[src/rtl/run_controller_pkg.sv]
// Shared definitions for the run controller: FSM state type, parameter
// defaults and the reset-phase counter sizing helper.
package run_controller_pkg;

    typedef enum logic [2:0] {
        ST_IDLE,
        ST_RST,
        ST_RUN,
        ST_DONE,
        ST_TIMEOUT
    } state_t;

    localparam int unsigned RESET_CYCLES_DEFAULT   = 10;
    localparam int unsigned TIMEOUT_CYCLES_DEFAULT = 1040;
    localparam int unsigned CNT_W_DEFAULT          = 16;

    // Width needed to hold a reset-phase count of 0..reset_cycles.
    function automatic int unsigned rst_cnt_width(input int unsigned reset_cycles);
        return $clog2(reset_cycles + 1);
    endfunction

endpackage

[src/rtl/run_controller_cycle_counter.sv]
// Up-counter with synchronous clear (priority over enable) and a
// terminal-count compare against a fixed value.
module cycle_counter
    import run_controller_pkg::*;
#(
    parameter int unsigned     W    = CNT_W_DEFAULT,
    parameter logic [W-1:0]    TERM = '0
) (
    input  logic         i_clk,
    input  logic         i_clr,
    input  logic         i_en,
    output logic [W-1:0] o_count,
    output logic         o_term
);

    logic [W-1:0] r_count;

    // Count register: clear wins over enable.
    always_ff @(posedge i_clk) begin
        if (i_clr) begin
            r_count <= '0;
        end else if (i_en) begin
            r_count <= r_count + 1'b1;
        end
    end

    assign o_count = r_count;
    assign o_term  = (r_count == TERM);

endmodule

[src/rtl/run_controller.sv]
// Run controller: holds the CPU in reset for RESET_CYCLES, releases it,
// counts RUN cycles and ends the run on HALT or on the cycle budget.
module run_controller
    import run_controller_pkg::*;
#(
    parameter int unsigned RESET_CYCLES   = RESET_CYCLES_DEFAULT,
    parameter int unsigned TIMEOUT_CYCLES = TIMEOUT_CYCLES_DEFAULT,
    parameter int unsigned CNT_W          = CNT_W_DEFAULT,
    parameter bit          AUTO_START     = 1'b1,
    parameter bit          HOLD_ON_DONE   = 1'b0
) (
    input  logic             CLOCK,
    input  logic             RESET,
    input  logic             START,
    input  logic             HALT,
    output logic             CPU_RESET,
    output logic             RUNNING,
    output logic             DONE,
    output logic             TIMED_OUT,
    output logic [CNT_W-1:0] CYCLES
);

    localparam int unsigned RST_CNT_W = rst_cnt_width(RESET_CYCLES);

    state_t               r_state;
    logic                 r_cpu_reset;
    logic                 r_running;
    logic                 r_done;
    logic                 r_timed_out;

    logic                 w_enter_rst;
    logic                 w_clr;
    logic                 w_rst_en;
    logic                 w_run_en;
    logic                 w_rst_term;
    logic                 w_run_term;
    logic [RST_CNT_W-1:0] w_unused_rst_count;
    logic [CNT_W-1:0]     w_run_count;

    // Decode the edges that (re)enter the reset phase and the counter enables.
    always_comb begin
        w_enter_rst = 1'b0;
        if (!RESET) begin
            case (r_state)
                ST_IDLE:               w_enter_rst = AUTO_START || START;
                ST_DONE, ST_TIMEOUT:   w_enter_rst = START;
                default:               w_enter_rst = 1'b0;
            endcase
        end
        w_clr    = RESET || w_enter_rst;
        w_rst_en = (r_state == ST_RST);
        w_run_en = (r_state == ST_RUN) && !HALT;
    end

    cycle_counter #(
        .W    (RST_CNT_W),
        .TERM (RST_CNT_W'(RESET_CYCLES - 1))
    ) u_rst_counter (
        .i_clk   (CLOCK),
        .i_clr   (w_clr),
        .i_en    (w_rst_en),
        .o_count (w_unused_rst_count),
        .o_term  (w_rst_term)
    );

    cycle_counter #(
        .W    (CNT_W),
        .TERM (CNT_W'(TIMEOUT_CYCLES - 1))
    ) u_run_counter (
        .i_clk   (CLOCK),
        .i_clr   (w_clr),
        .i_en    (w_run_en),
        .o_count (w_run_count),
        .o_term  (w_run_term)
    );

    // Run-sequencing FSM with registered outputs.
    // RESET parks the FSM in IDLE; with AUTO_START the following edge enters
    // RST, which gives the RESET_CYCLES+1 edge release latency.
    always_ff @(posedge CLOCK) begin
        if (RESET) begin
            r_state     <= ST_IDLE;
            r_cpu_reset <= 1'b1;
            r_running   <= 1'b0;
            r_done      <= 1'b0;
            r_timed_out <= 1'b0;
        end else begin
            case (r_state)
                ST_IDLE: begin
                    if (AUTO_START || START) begin
                        r_state     <= ST_RST;
                        r_cpu_reset <= 1'b1;
                    end
                end
                ST_RST: begin
                    if (w_rst_term) begin
                        r_state     <= ST_RUN;
                        r_cpu_reset <= 1'b0;
                        r_running   <= 1'b1;
                    end
                end
                ST_RUN: begin
                    if (HALT) begin
                        r_state     <= ST_DONE;
                        r_cpu_reset <= HOLD_ON_DONE;
                        r_running   <= 1'b0;
                        r_done      <= 1'b1;
                        r_timed_out <= 1'b0;
                    end else if (w_run_term) begin
                        r_state     <= ST_TIMEOUT;
                        r_cpu_reset <= HOLD_ON_DONE;
                        r_running   <= 1'b0;
                        r_done      <= 1'b1;
                        r_timed_out <= 1'b1;
                    end
                end
                ST_DONE, ST_TIMEOUT: begin
                    if (START) begin
                        r_state     <= ST_RST;
                        r_cpu_reset <= 1'b1;
                        r_running   <= 1'b0;
                        r_done      <= 1'b0;
                        r_timed_out <= 1'b0;
                    end
                end
                default: begin
                    r_state     <= ST_IDLE;
                    r_cpu_reset <= 1'b1;
                    r_running   <= 1'b0;
                    r_done      <= 1'b0;
                    r_timed_out <= 1'b0;
                end
            endcase
        end
    end

    assign CPU_RESET = r_cpu_reset;
    assign RUNNING   = r_running;
    assign DONE      = r_done;
    assign TIMED_OUT = r_timed_out;
    assign CYCLES    = w_run_count;

endmodule

[config.mk]
export PLATFORM = asap7
export DESIGN_NAME = run_controller
export DESIGN_NICKNAME = d
export VERILOG_FILES = /design/src/rtl/run_controller_pkg.sv /design/src/rtl/run_controller_cycle_counter.sv /design/src/rtl/run_controller.sv
export SDC_FILE = /design/constraint.sdc
export NUM_CORES = 1
export LEC_CHECK = 0
export BUFFER_PORTS_ARGS = -buffer_cell BUFx4_ASAP7_75t_R
export CAP_MARGIN = 30
export CORE_UTILIZATION = 55
export CORNER = WC
export DETAILED_ROUTE_END_ITERATION = 8
export PLACE_DENSITY = 0.79
export SLEW_MARGIN = 20
export SYNTH_ARGS = -nofsm -noshare
export SYNTH_HDL_FRONTEND = slang
export SYNTH_SLANG_ARGS = --single-unit
[constraint.sdc]
# times in ps, capacitances in fF
create_clock -name CLOCK -period 640 [get_ports CLOCK]
set_input_delay 32 -clock CLOCK [delete_from_list [all_inputs] [get_ports CLOCK]]
set_output_delay 32 -clock CLOCK [all_outputs]
set_load 5 [all_outputs]
### Word level (Yosys, flattened, before mapping)

Index checks and enable logic that the tools add are counted.
Widths: inputs -> output; s select.

| word-level totals | value |
|---|---|
| memory bits (read-only) | 0 |
| memories | 0 |
| output and inout port bits | 20 |
| bits in latches | 0 |
| logic and storage cells | 49 |
| bits in writable memories | 0 |
| input port bits | 4 |
| register bits after elaboration | 27 |

| cells by class | value |
|---|---|
| multiplexer cells | 20 |
| magnitude comparators | 0 |
| multiply operators | 0 |
| div/mod/pow operators | 0 |
| reduce and logical (&&, ||, !) cells | 9 |
| equality and inequality tests | 9 |
| shift-type cells | 0 |
| add/sub/neg operators | 2 |
| bitwise logic cells | 2 |

Operator list:

| cell | count |
|---|---|
| $add 16x1->16 const B | 1 |
| $eq 16x11->1 const B | 1 |
| $mux 3 | 4 |
| $pmux 3 s4 | 1 |
| $mux 1 | 10 |
| $pmux 1 s3 | 3 |
| $eq 3x2->1 const B | 2 |
| $reduce_and 3->1 | 2 |
| $add 4x1->4 const B | 1 |
| $eq 4x4->1 const B | 1 |
| $ne 2x2->1 const B | 2 |
| $pmux 1 s4 | 1 |
| $reduce_and 4->1 | 1 |
| $reduce_or 2->1 | 2 |
| $eq 3x1->1 const B | 1 |
| $eq 3x3->1 const B | 1 |
| $logic_not 3->1 | 1 |
| $ne 3x2->1 const B | 1 |
| $not 1->1 | 2 |
| $pmux 1 s2 | 1 |
| $logic_and 1x1->1 | 1 |
| $logic_not 1->1 | 1 |
| $logic_or 1x1->1 | 1 |

### Logic depth before layout (Yosys ltp)

Gate-level depths: netlist (run 1).

| logic depth | value |
|---|---|
| depth in word-level cells | 5 |
| mapped depth | 7 |
| gate-level depth less buffers | 5 |

### Modules after synthesis

A second synthesis (run 1) with hierarchy kept.

| second synthesis, totals | value |
|---|---|
| cells, all modules | 179 |
| area total of the unflattened synthesis | 22.322 um^2 |

Modules (own cells, without submodules):

| module | cells each | sequential area each (um^2) | instances | area each (um^2) |
|---|---|---|---|---|
| cycle_counter at u_run_counter | 92 | 4.666 | 1 | 11.358 |
| run_controller | 64 | 2.041 | 1 | 7.946 |
| cycle_counter at u_rst_counter | 23 | 1.166 | 1 | 3.018 |

### Least setup slack after synthesis (run 1)

No wires, ideal clock.

| timing | value |
|---|---|
| path kind | reg-to-reg |
| start point | reg u_run_counter.r_count[2], in the netlist u_run_counter.o_count[2] |
| end point | reg u_run_counter.r_count[14], in the netlist u_run_counter.o_count[14] |
| required time | 610.9 ps |
| arrival time | 400.3 ps |
| stages on the path, launching flop included | 7 |
| setup slack | 210.6 ps |
| cell sequence | DFFHQNx1 OR4x1 OR5x1 BUFx6f OR5x1 NAND2x1 AND3x2 |

| on the way | value |
|---|---|
| cells in the longest elaborated chain, start to end | 1 |

RTL lines:

| element | RTL line | RTL |
|---|---|---|
| start: declaration | run_controller_cycle_counter.sv:16 | `logic [W-1:0] r_count;` |
| start signal: assignment | run_controller_cycle_counter.sv:23 | `r_count <= r_count + 1'b1;` |
| $add 16x1->16 | run_controller_cycle_counter.sv:23 |  |

No other way between the ends.
A chain may end at the register's enable or synchronous reset.

### Worst setup path after layout (run 1)

| timing | value |
|---|---|
| start point | reg r_state[1] |
| end point | reg u_run_counter.r_count[9], in the netlist u_run_counter.o_count[9] |

| on the way | value |
|---|---|
| cells in the longest elaborated chain, start to end | 5 |
| elaborated cells between the ends (all ways) | 9 |
| those cells by class | eq/ne: 3; mux: 2; reduce/logical: 4 |

RTL lines:

| element | RTL line | RTL |
|---|---|---|
| start: declaration | run_controller.sv:25 | `state_t r_state;` |
| start signal: assignment | run_controller.sv:82 | `r_state <= ST_IDLE;` |
| start signal: assignment | run_controller.sv:91 | `r_state <= ST_RST;` |
| start signal: assignment | run_controller.sv:97 | `r_state <= ST_RUN;` |
| $eq 3x2->1 / $eq 3x3->1 (equally long branches) | run_controller.sv:44 | `case (r_state)` |
| $reduce_or 2->1 | run_controller.sv:44 |  |
| $pmux 1 s2 | run_controller.sv:44 |  |
| $mux 1 | run_controller.sv:43 | `if (!RESET) begin` |
| $logic_or 1x1->1 | run_controller.sv:50 | `w_clr = RESET \|\| w_enter_rst;` |

Several ways; a longest one is shown, not always the timed one.

==> results of run 1 <==
## sequential cells by signal, summed over array words and instances, names as in the netlist
| signal | cells |
|---|---|
| r_state | 3 |
| u_rst_counter.o_count | 4 |
| CPU_RESET | 1 |
| TIMED_OUT | 1 |
| DONE | 1 |
| u_run_counter.o_count | 16 |
| RUNNING | 1 |
## kinds of logic (layout without fill, tap and decap cells)
| family | count (synthesis) | count (layout) | share of synthesized area, % |
|---|---|---|---|
| AO/OA/AOI/OAI | 23 | 23 | 13.4 |
| XOR/XNOR | 9 | 9 | 7.02 |
| buffers and inverters | 37 | 55 | 10.6 |
| flip-flops | 27 | 27 | 37.2 |
| AND/OR/NAND/NOR | 71 | 71 | 31.7 |
## worst min-delay path, stage by stage
cell      delay, ps
BUFx2            19
BUFx4            37
AOI221x1         21
## stage by stage
stage	instance area (um^2)	hold WS (ps)	total power, uW	cells
final	24.3	4.95	115	229
after global placement	23.8	73.9	95.6	224
after floorplan	21.2	58.1	94.0	167
after detailed placement	23.8	74.5	96.5	224
after CTS	24.3	2.16	115	229
after global routing	24.3	0.720	118	229
## layout make-up
type,count,share of cell area (%)
clock buffers,4,1.74
inverters,26,4.92
multi-input cells,103,45.4
flip-flops and latches,27,32.4
well taps,44,5.28
repair buffers,25,10.3
## per-layer routing
layer	vias up	global-route usage, %
M1	589	-
M2	735	15.0
M3	74	13.4
M4	16	1.78
M5	0	2.32
M6	0	0
M7	-	0
## cells in the final DEF, fill, tap and decap left out, drive strengths merged
master / synthesis / routed
XNOR2: 8 / 8
AOI221: 1 / 1
OR4: 9 / 9
OR2: 6 / 6
AO221: 1 / 1
AO32: 2 / 2
OAI21: 5 / 5
NOR3: 1 / 1
AOI211: 2 / 2
OR5: 2 / 2
BUF: 11 / 29
INV: 26 / 26
AO21: 5 / 5
AND2: 14 / 14
OA21: 2 / 2
OA31: 1 / 1
AND5: 2 / 2
OR3: 10 / 10
DFFHQN: 27 / 27
OA211: 2 / 2
AND3: 14 / 14
XOR2: 1 / 1
NAND2: 8 / 8
NOR2: 3 / 3
AOI21: 2 / 2
AND4: 2 / 2
## how the worst max path moves through the flow
stage                                              to  slack, ps
2_1_floorplan  u_run_counter.o_count[14]$_SDFFE_PP0P_        211
3_3_place_gp    u_rst_counter.o_count[2]$_SDFFE_PP0P_        188
3_5_place_dp    u_rst_counter.o_count[0]$_SDFFE_PP0P_        185
4_1_cts         u_run_counter.o_count[9]$_SDFFE_PP0P_        177
5_1_grt         u_run_counter.o_count[9]$_SDFFE_PP0P_        160
6_report        u_run_counter.o_count[9]$_SDFFE_PP0P_        175
## synthesized netlist by cell type (3+ instances only)
master / number / area, um^2
AND2x2: 14 / 1.22
OR4x2: 4 / 0.467
XNOR2x2: 5 / 0.802
NAND2x1: 8 / 0.700
BUFx6f: 3 / 0.437
OR4x1: 5 / 0.510
OR2x4: 3 / 0.350
AO21x1: 5 / 0.437
OAI21x1: 5 / 0.583
DFFHQNx1: 27 / 7.87
OR3x1: 10 / 0.875
OR2x2: 3 / 0.262
INVx1: 25 / 1.09
NOR2x1: 3 / 0.262
XNOR2x1: 3 / 0.525
BUFx2: 6 / 0.437
AND3x1: 13 / 1.14
## report_power, final
| part | switching (uW) | internal [uW] | total [uW] |
|---|---|---|---|
| logic | 22.7 | 18.9 | 41.8 |
| registers | 5.75 | 47.0 | 52.8 |
| clock network | 11.3 | 8.96 | 20.3 |
| total | 39.7 | 74.9 | 115 |
## timing repair
item / in CTS / in global routing
endpoints found under the hold margin: 2 / 0
hold buffers: 1 / 0
setup buffers: 0 / 0
==> impl_metrics.json, run 1 <==
{
  "gp_congestion": 0.516,
  "slew_viol_final": 0,
  "drc_errors": 0,
  "multi_input_area_um2": 11.1,
  "ios": 24,
  "antenna_cells": 0,
  "wl_m2_um": 141,
  "crit_cells": 6,
  "grt-ovfl-total": 0,
  "crit_chain": "INVx1, AND2x2, AND3x1, AOI211x1, BUFx2, AND3x1",
  "dr_total_vias": 1414,
  "yosysSeqAreaShare_pct": 37.2,
  "cp.buffers_inverters": 2,
  "gr-usage-all-layers_pct": 6.65,
  "fin_setup_tns_ps": 0,
  "reg2reg_setup_slack_ps": 175,
  "grt_max_degree": 16,
  "reg2reg_depth": 6,
  "ys.flop_type": "DFFHQNx1",
  "timing.rr.end": "u_run_counter.o_count[9]$_SDFFE_PP0P_",
  "finalCritPeriodShare_pct": 72.7,
  "grt_pass1_wl_um": 585,
  "dr.first_iter.drc_count": 41,
  "min_from": "RESET",
  "startpoint_type": "flip-flop",
  "ys_async_sr_fraction_pct": 0,
  "whs_path_depth": 3,
  "insertion_delay_ps": 76,
  "final-hold-violation-count": 0,
  "slew_headroom_pct": 50.5,
  "max_slew.worst_pin.slew_ps": 158,
  "cts_buffer_depth": 2,
  "highest_layer": "M5",
  "fin_nets": 190,
  "ant_nets": 0,
  "synth_cell_types": 33,
  "cap_viol_max_count": 0,
  "hpwl_um": 278,
  "synth-seq-cells": 27,
  "worst_clock_skew_ps": 9.04,
  "numCtsBuffers": 3,
  "hold_class": "in2reg",
  "wire_per_inst_um": 1.52,
  "vias_per_cell": 6.17,
  "crit_type": "reg2reg",
  "worst_path_most_repeated_cell": "AND3x1",
  "m3WireLength_um": 171,
  "die-area_um2": 67.3,
  "cts-resized-gates": 0,
  "areaGrowthSynthToFinish_pct": 14.9,
  "path_max_fanout": 12,
  "setup_viol": 0,
  "htree_levels": 1,
  "total_leakage_power_uw": 0.366,
  "nFillCells": 209,
  "regArea_um2": 7.87,
  "numPortBuffers": 23,
  "hold_end": "r_state[1]$_SDFFE_PP0P_",
  "post-place-ws_ps": 185,
  "rsz0062_at_grt": "false",
  "syn_nets": 171,
  "synth_warnings": 1,
  "fmax_mhz": 2150,
  "slowest_stage": "DFFHQNx1",
  "period_minus_slack_ps": 465,
  "cts_root_buf": "BUFx2",
  "m4_length_um": 25,
  "fp.dieH_um": 8.20,
  "routed_wl_um": 348,
  "cp_top_family": "flip-flops",
  "syn-cell-area_um2": 21.2,
  "clock_sinks": 27,
  "pwr_density_cell_nw_per_um2": 4730,
  "cts_tree": "done",
  "coreArea_um2": 36.6,
  "initial_core_util_pct": 57.9,
  "setup_ws_ps": 175,
  "path_clk_slew_ps": 66,
  "syn_inst": 167,
  "r2r-start": "r_state[1]$_SDFFE_PP0P_",
  "status": "complete, no violations",
  "worstPathRequired_ps": 697,
  "dr.pass1.iters": 2,
  "grt_pass1_vias": 1375,
  "fp-row-count": 22,
  "die_x_um": 8.20,
  "critPathCaptureType": "flip-flop",
  "final_core_util_pct": 66.5,
  "syn_avg_cell_area_um2": 0.127,
  "peakVddDrop_v": 0.00201,
  "final_layout_size_suffix_gt1_share_pct": 35.7,
  "startpoint": "r_state[1]$_SDFFE_PP0P_",
  "critPathArrivalTime_ps": 522,
  "cpPeakStageDelay_ps": 132
}
No activity file was read; power rests on OpenSTA's default activity.
==> inputs of run 2 (changes only) <==
- CORE_UTILIZATION: 55 -> 51
- PLACE_DENSITY: 0.79 -> 0.77
- clock period: 640 -> 410 ps (I/O delays scaled with it)
==> run 2 against run 1 <==
  * Die area grew 5.9%
  * Total power rose by 59%
  * Highest routed layer unchanged
  * Flip-flop and latch count unchanged
  * The run now ends with negative setup slack unresolved
==> impl_metrics.json, run 2 (synthesis results as in run 1) <==
{
  "startpoint": "u_run_counter.o_count[2]$_SDFFE_PP0P_",
  "total_leakage_power_uw": 0.396,
  "crit_type": "reg2reg",
  "areaGrowthSynthToFinish_pct": 22.7,
  "r2r-start": "u_run_counter.o_count[2]$_SDFFE_PP0P_",
  "wire_per_inst_um": 1.48,
  "vias_per_cell": 6.10,
  "grt_max_degree": 21,
  "status": "finished, violations left",
  "cts_root_buf": "BUFx2",
  "pwr_density_cell_nw_per_um2": 7050,
  "rsz0062_at_grt": "true",
  "gr-usage-all-layers_pct": 7.01,
  "startpoint_type": "flip-flop",
  "coreArea_um2": 39.6,
  "peakVddDrop_v": 0.00342,
  "dr_total_vias": 1536,
  "fin_nets": 211,
  "period_minus_slack_ps": 413,
  "fmax_mhz": 2420,
  "layout_commonest_cell": "DFFHQNx1",
  "numPortBuffers": 23,
  "die_x_um": 8.44,
  "drc_errors": 0,
  "cts_tree": "done",
  "path_max_fanout": 5,
  "dr.first_iter.drc_count": 5,
  "clock_sinks": 27,
  "cts-resized-gates": 0,
  "setup_ws_ps": -2.51,
  "ios": 24,
  "die-area_um2": 71.3,
  "initial_core_util_pct": 53.5,
  "hpwl_um": 289,
  "routed_wl_um": 373,
  "setup_viol": 1,
  "failed_checks": "negative setup slack",
  "critPathCaptureType": "flip-flop",
  "slew_viol_final": 0,
  "cts_buffer_depth": 2,
  "numCtsBuffers": 3,
  "gp_congestion": 0.499,
  "antenna_cells": 0,
  "min_from": "START",
  "fin_setup_tns_ps": -2.51,
  "slew_headroom_pct": 68.7,
  "grt_pass1_wl_um": 646,
  "hold_class": "in2reg",
  "largest_reg_flops": 16,
  "cap_viol_max_count": 0,
  "insertion_delay_ps": 77,
  "dr.pass1.iters": 2,
  "grt_pass1_vias": 1536,
  "final_core_util_pct": 65.6,
  "ant_nets": 0,
  "grt-ovfl-total": 0,
  "htree_levels": 1,
  "path_clk_slew_ps": 72,
  "critPathArrivalTime_ps": 476,
  "worst_clock_skew_ps": 8.13,
  "layout_common_cells": "27 x DFFHQNx1, 25 x INVx1, 24 x BUFx2",
  "final-hold-violation-count": 0,
  "finalCritPeriodShare_pct": 101,
  "fp-row-count": 23,
  "fp.dieH_um": 8.44,
  "max_slew.worst_pin.slew_ps": 100,
  "final_layout_size_suffix_gt1_share_pct": 41.7,
  "worstPathRequired_ps": 473
}
[run 2: cell count changes in the layout (fill, tap and decap cells not counted)]
cell	change
BUFx2	+19
OR5x1	+1
BUFx3	+1
[run 2: metrics by stage]
| stage | total power (uW) | hold slack (ps) | std cells | setup slack, ps | instance area [um^2] |
|---|---|---|---|---|---|
| after floorplan | 147 | 46.6 | 167 | -19.4 | 21.2 |
| after global placement | 152 | 59.9 | 242 | -7.47 | 25.1 |
| after detailed placement | 153 | 61.2 | 242 | -16.9 | 25.1 |
| after CTS | 184 | 9.53 | 251 | 1.05 | 25.9 |
| after global routing | 189 | 11.8 | 252 | -9.16 | 26.0 |
| final | 183 | 10.7 | 252 | -2.51 | 26.0 |
[run 2: worst paths after layout]
path         slack (ps)                                      to  depth (start not counted)
max                  -3  u_run_counter.o_count[14]$_SDFFE_PP0P_                          5
min                  11                 r_state[1]$_SDFFE_PP0P_                          4
max reg2reg          -3  u_run_counter.o_count[14]$_SDFFE_PP0P_                          5
min reg2reg          99                       DONE$_SDFFE_PP0P_                          2
[run 2: timing repair]
action                                 CTS  global route
setup buffers                            1             1
endpoints found under the hold margin    4             0
cloned                                   1             0
hold buffers                             3             0
pin swaps                                1             0
setup endpoints to repair               10             4
[run 2: final cells by class]
cell class	count	area [um^2]
repair buffers	45	3.97
fillers	205	13.6
well taps	46	1.34
inverters	26	1.20
clock buffers	4	0.423
multi-input cells	104	11.2
flip-flops and latches	27	7.87
[run 2: layer usage]
metal	global-route usage, %	wire length [um]	part of all wire (%)	up-vias
M4	1.92	25	6.7	12
M7	0	0	0	-
M5	1.83	6	1.6	0
M1	-	-	-	634
M2	14.8	145	39	824
M3	15.3	195	52	66
M6	0	0	0	0
[run 2: worst max-delay path, cell delays in order (launching register included)]
cell      delay (ps)
DFFHQNx1          97
OR4x1             68
OR5x1             86
OR5x1             85
NAND2x1           21
AND3x2            41
[run 2: report_power, final]
part           switching [uW]  total [uW]  internal, uW
Combinational            39.3        71.5          31.8
Clock                    18.2        32.2          14.0
Sequential               5.91        79.4          73.4
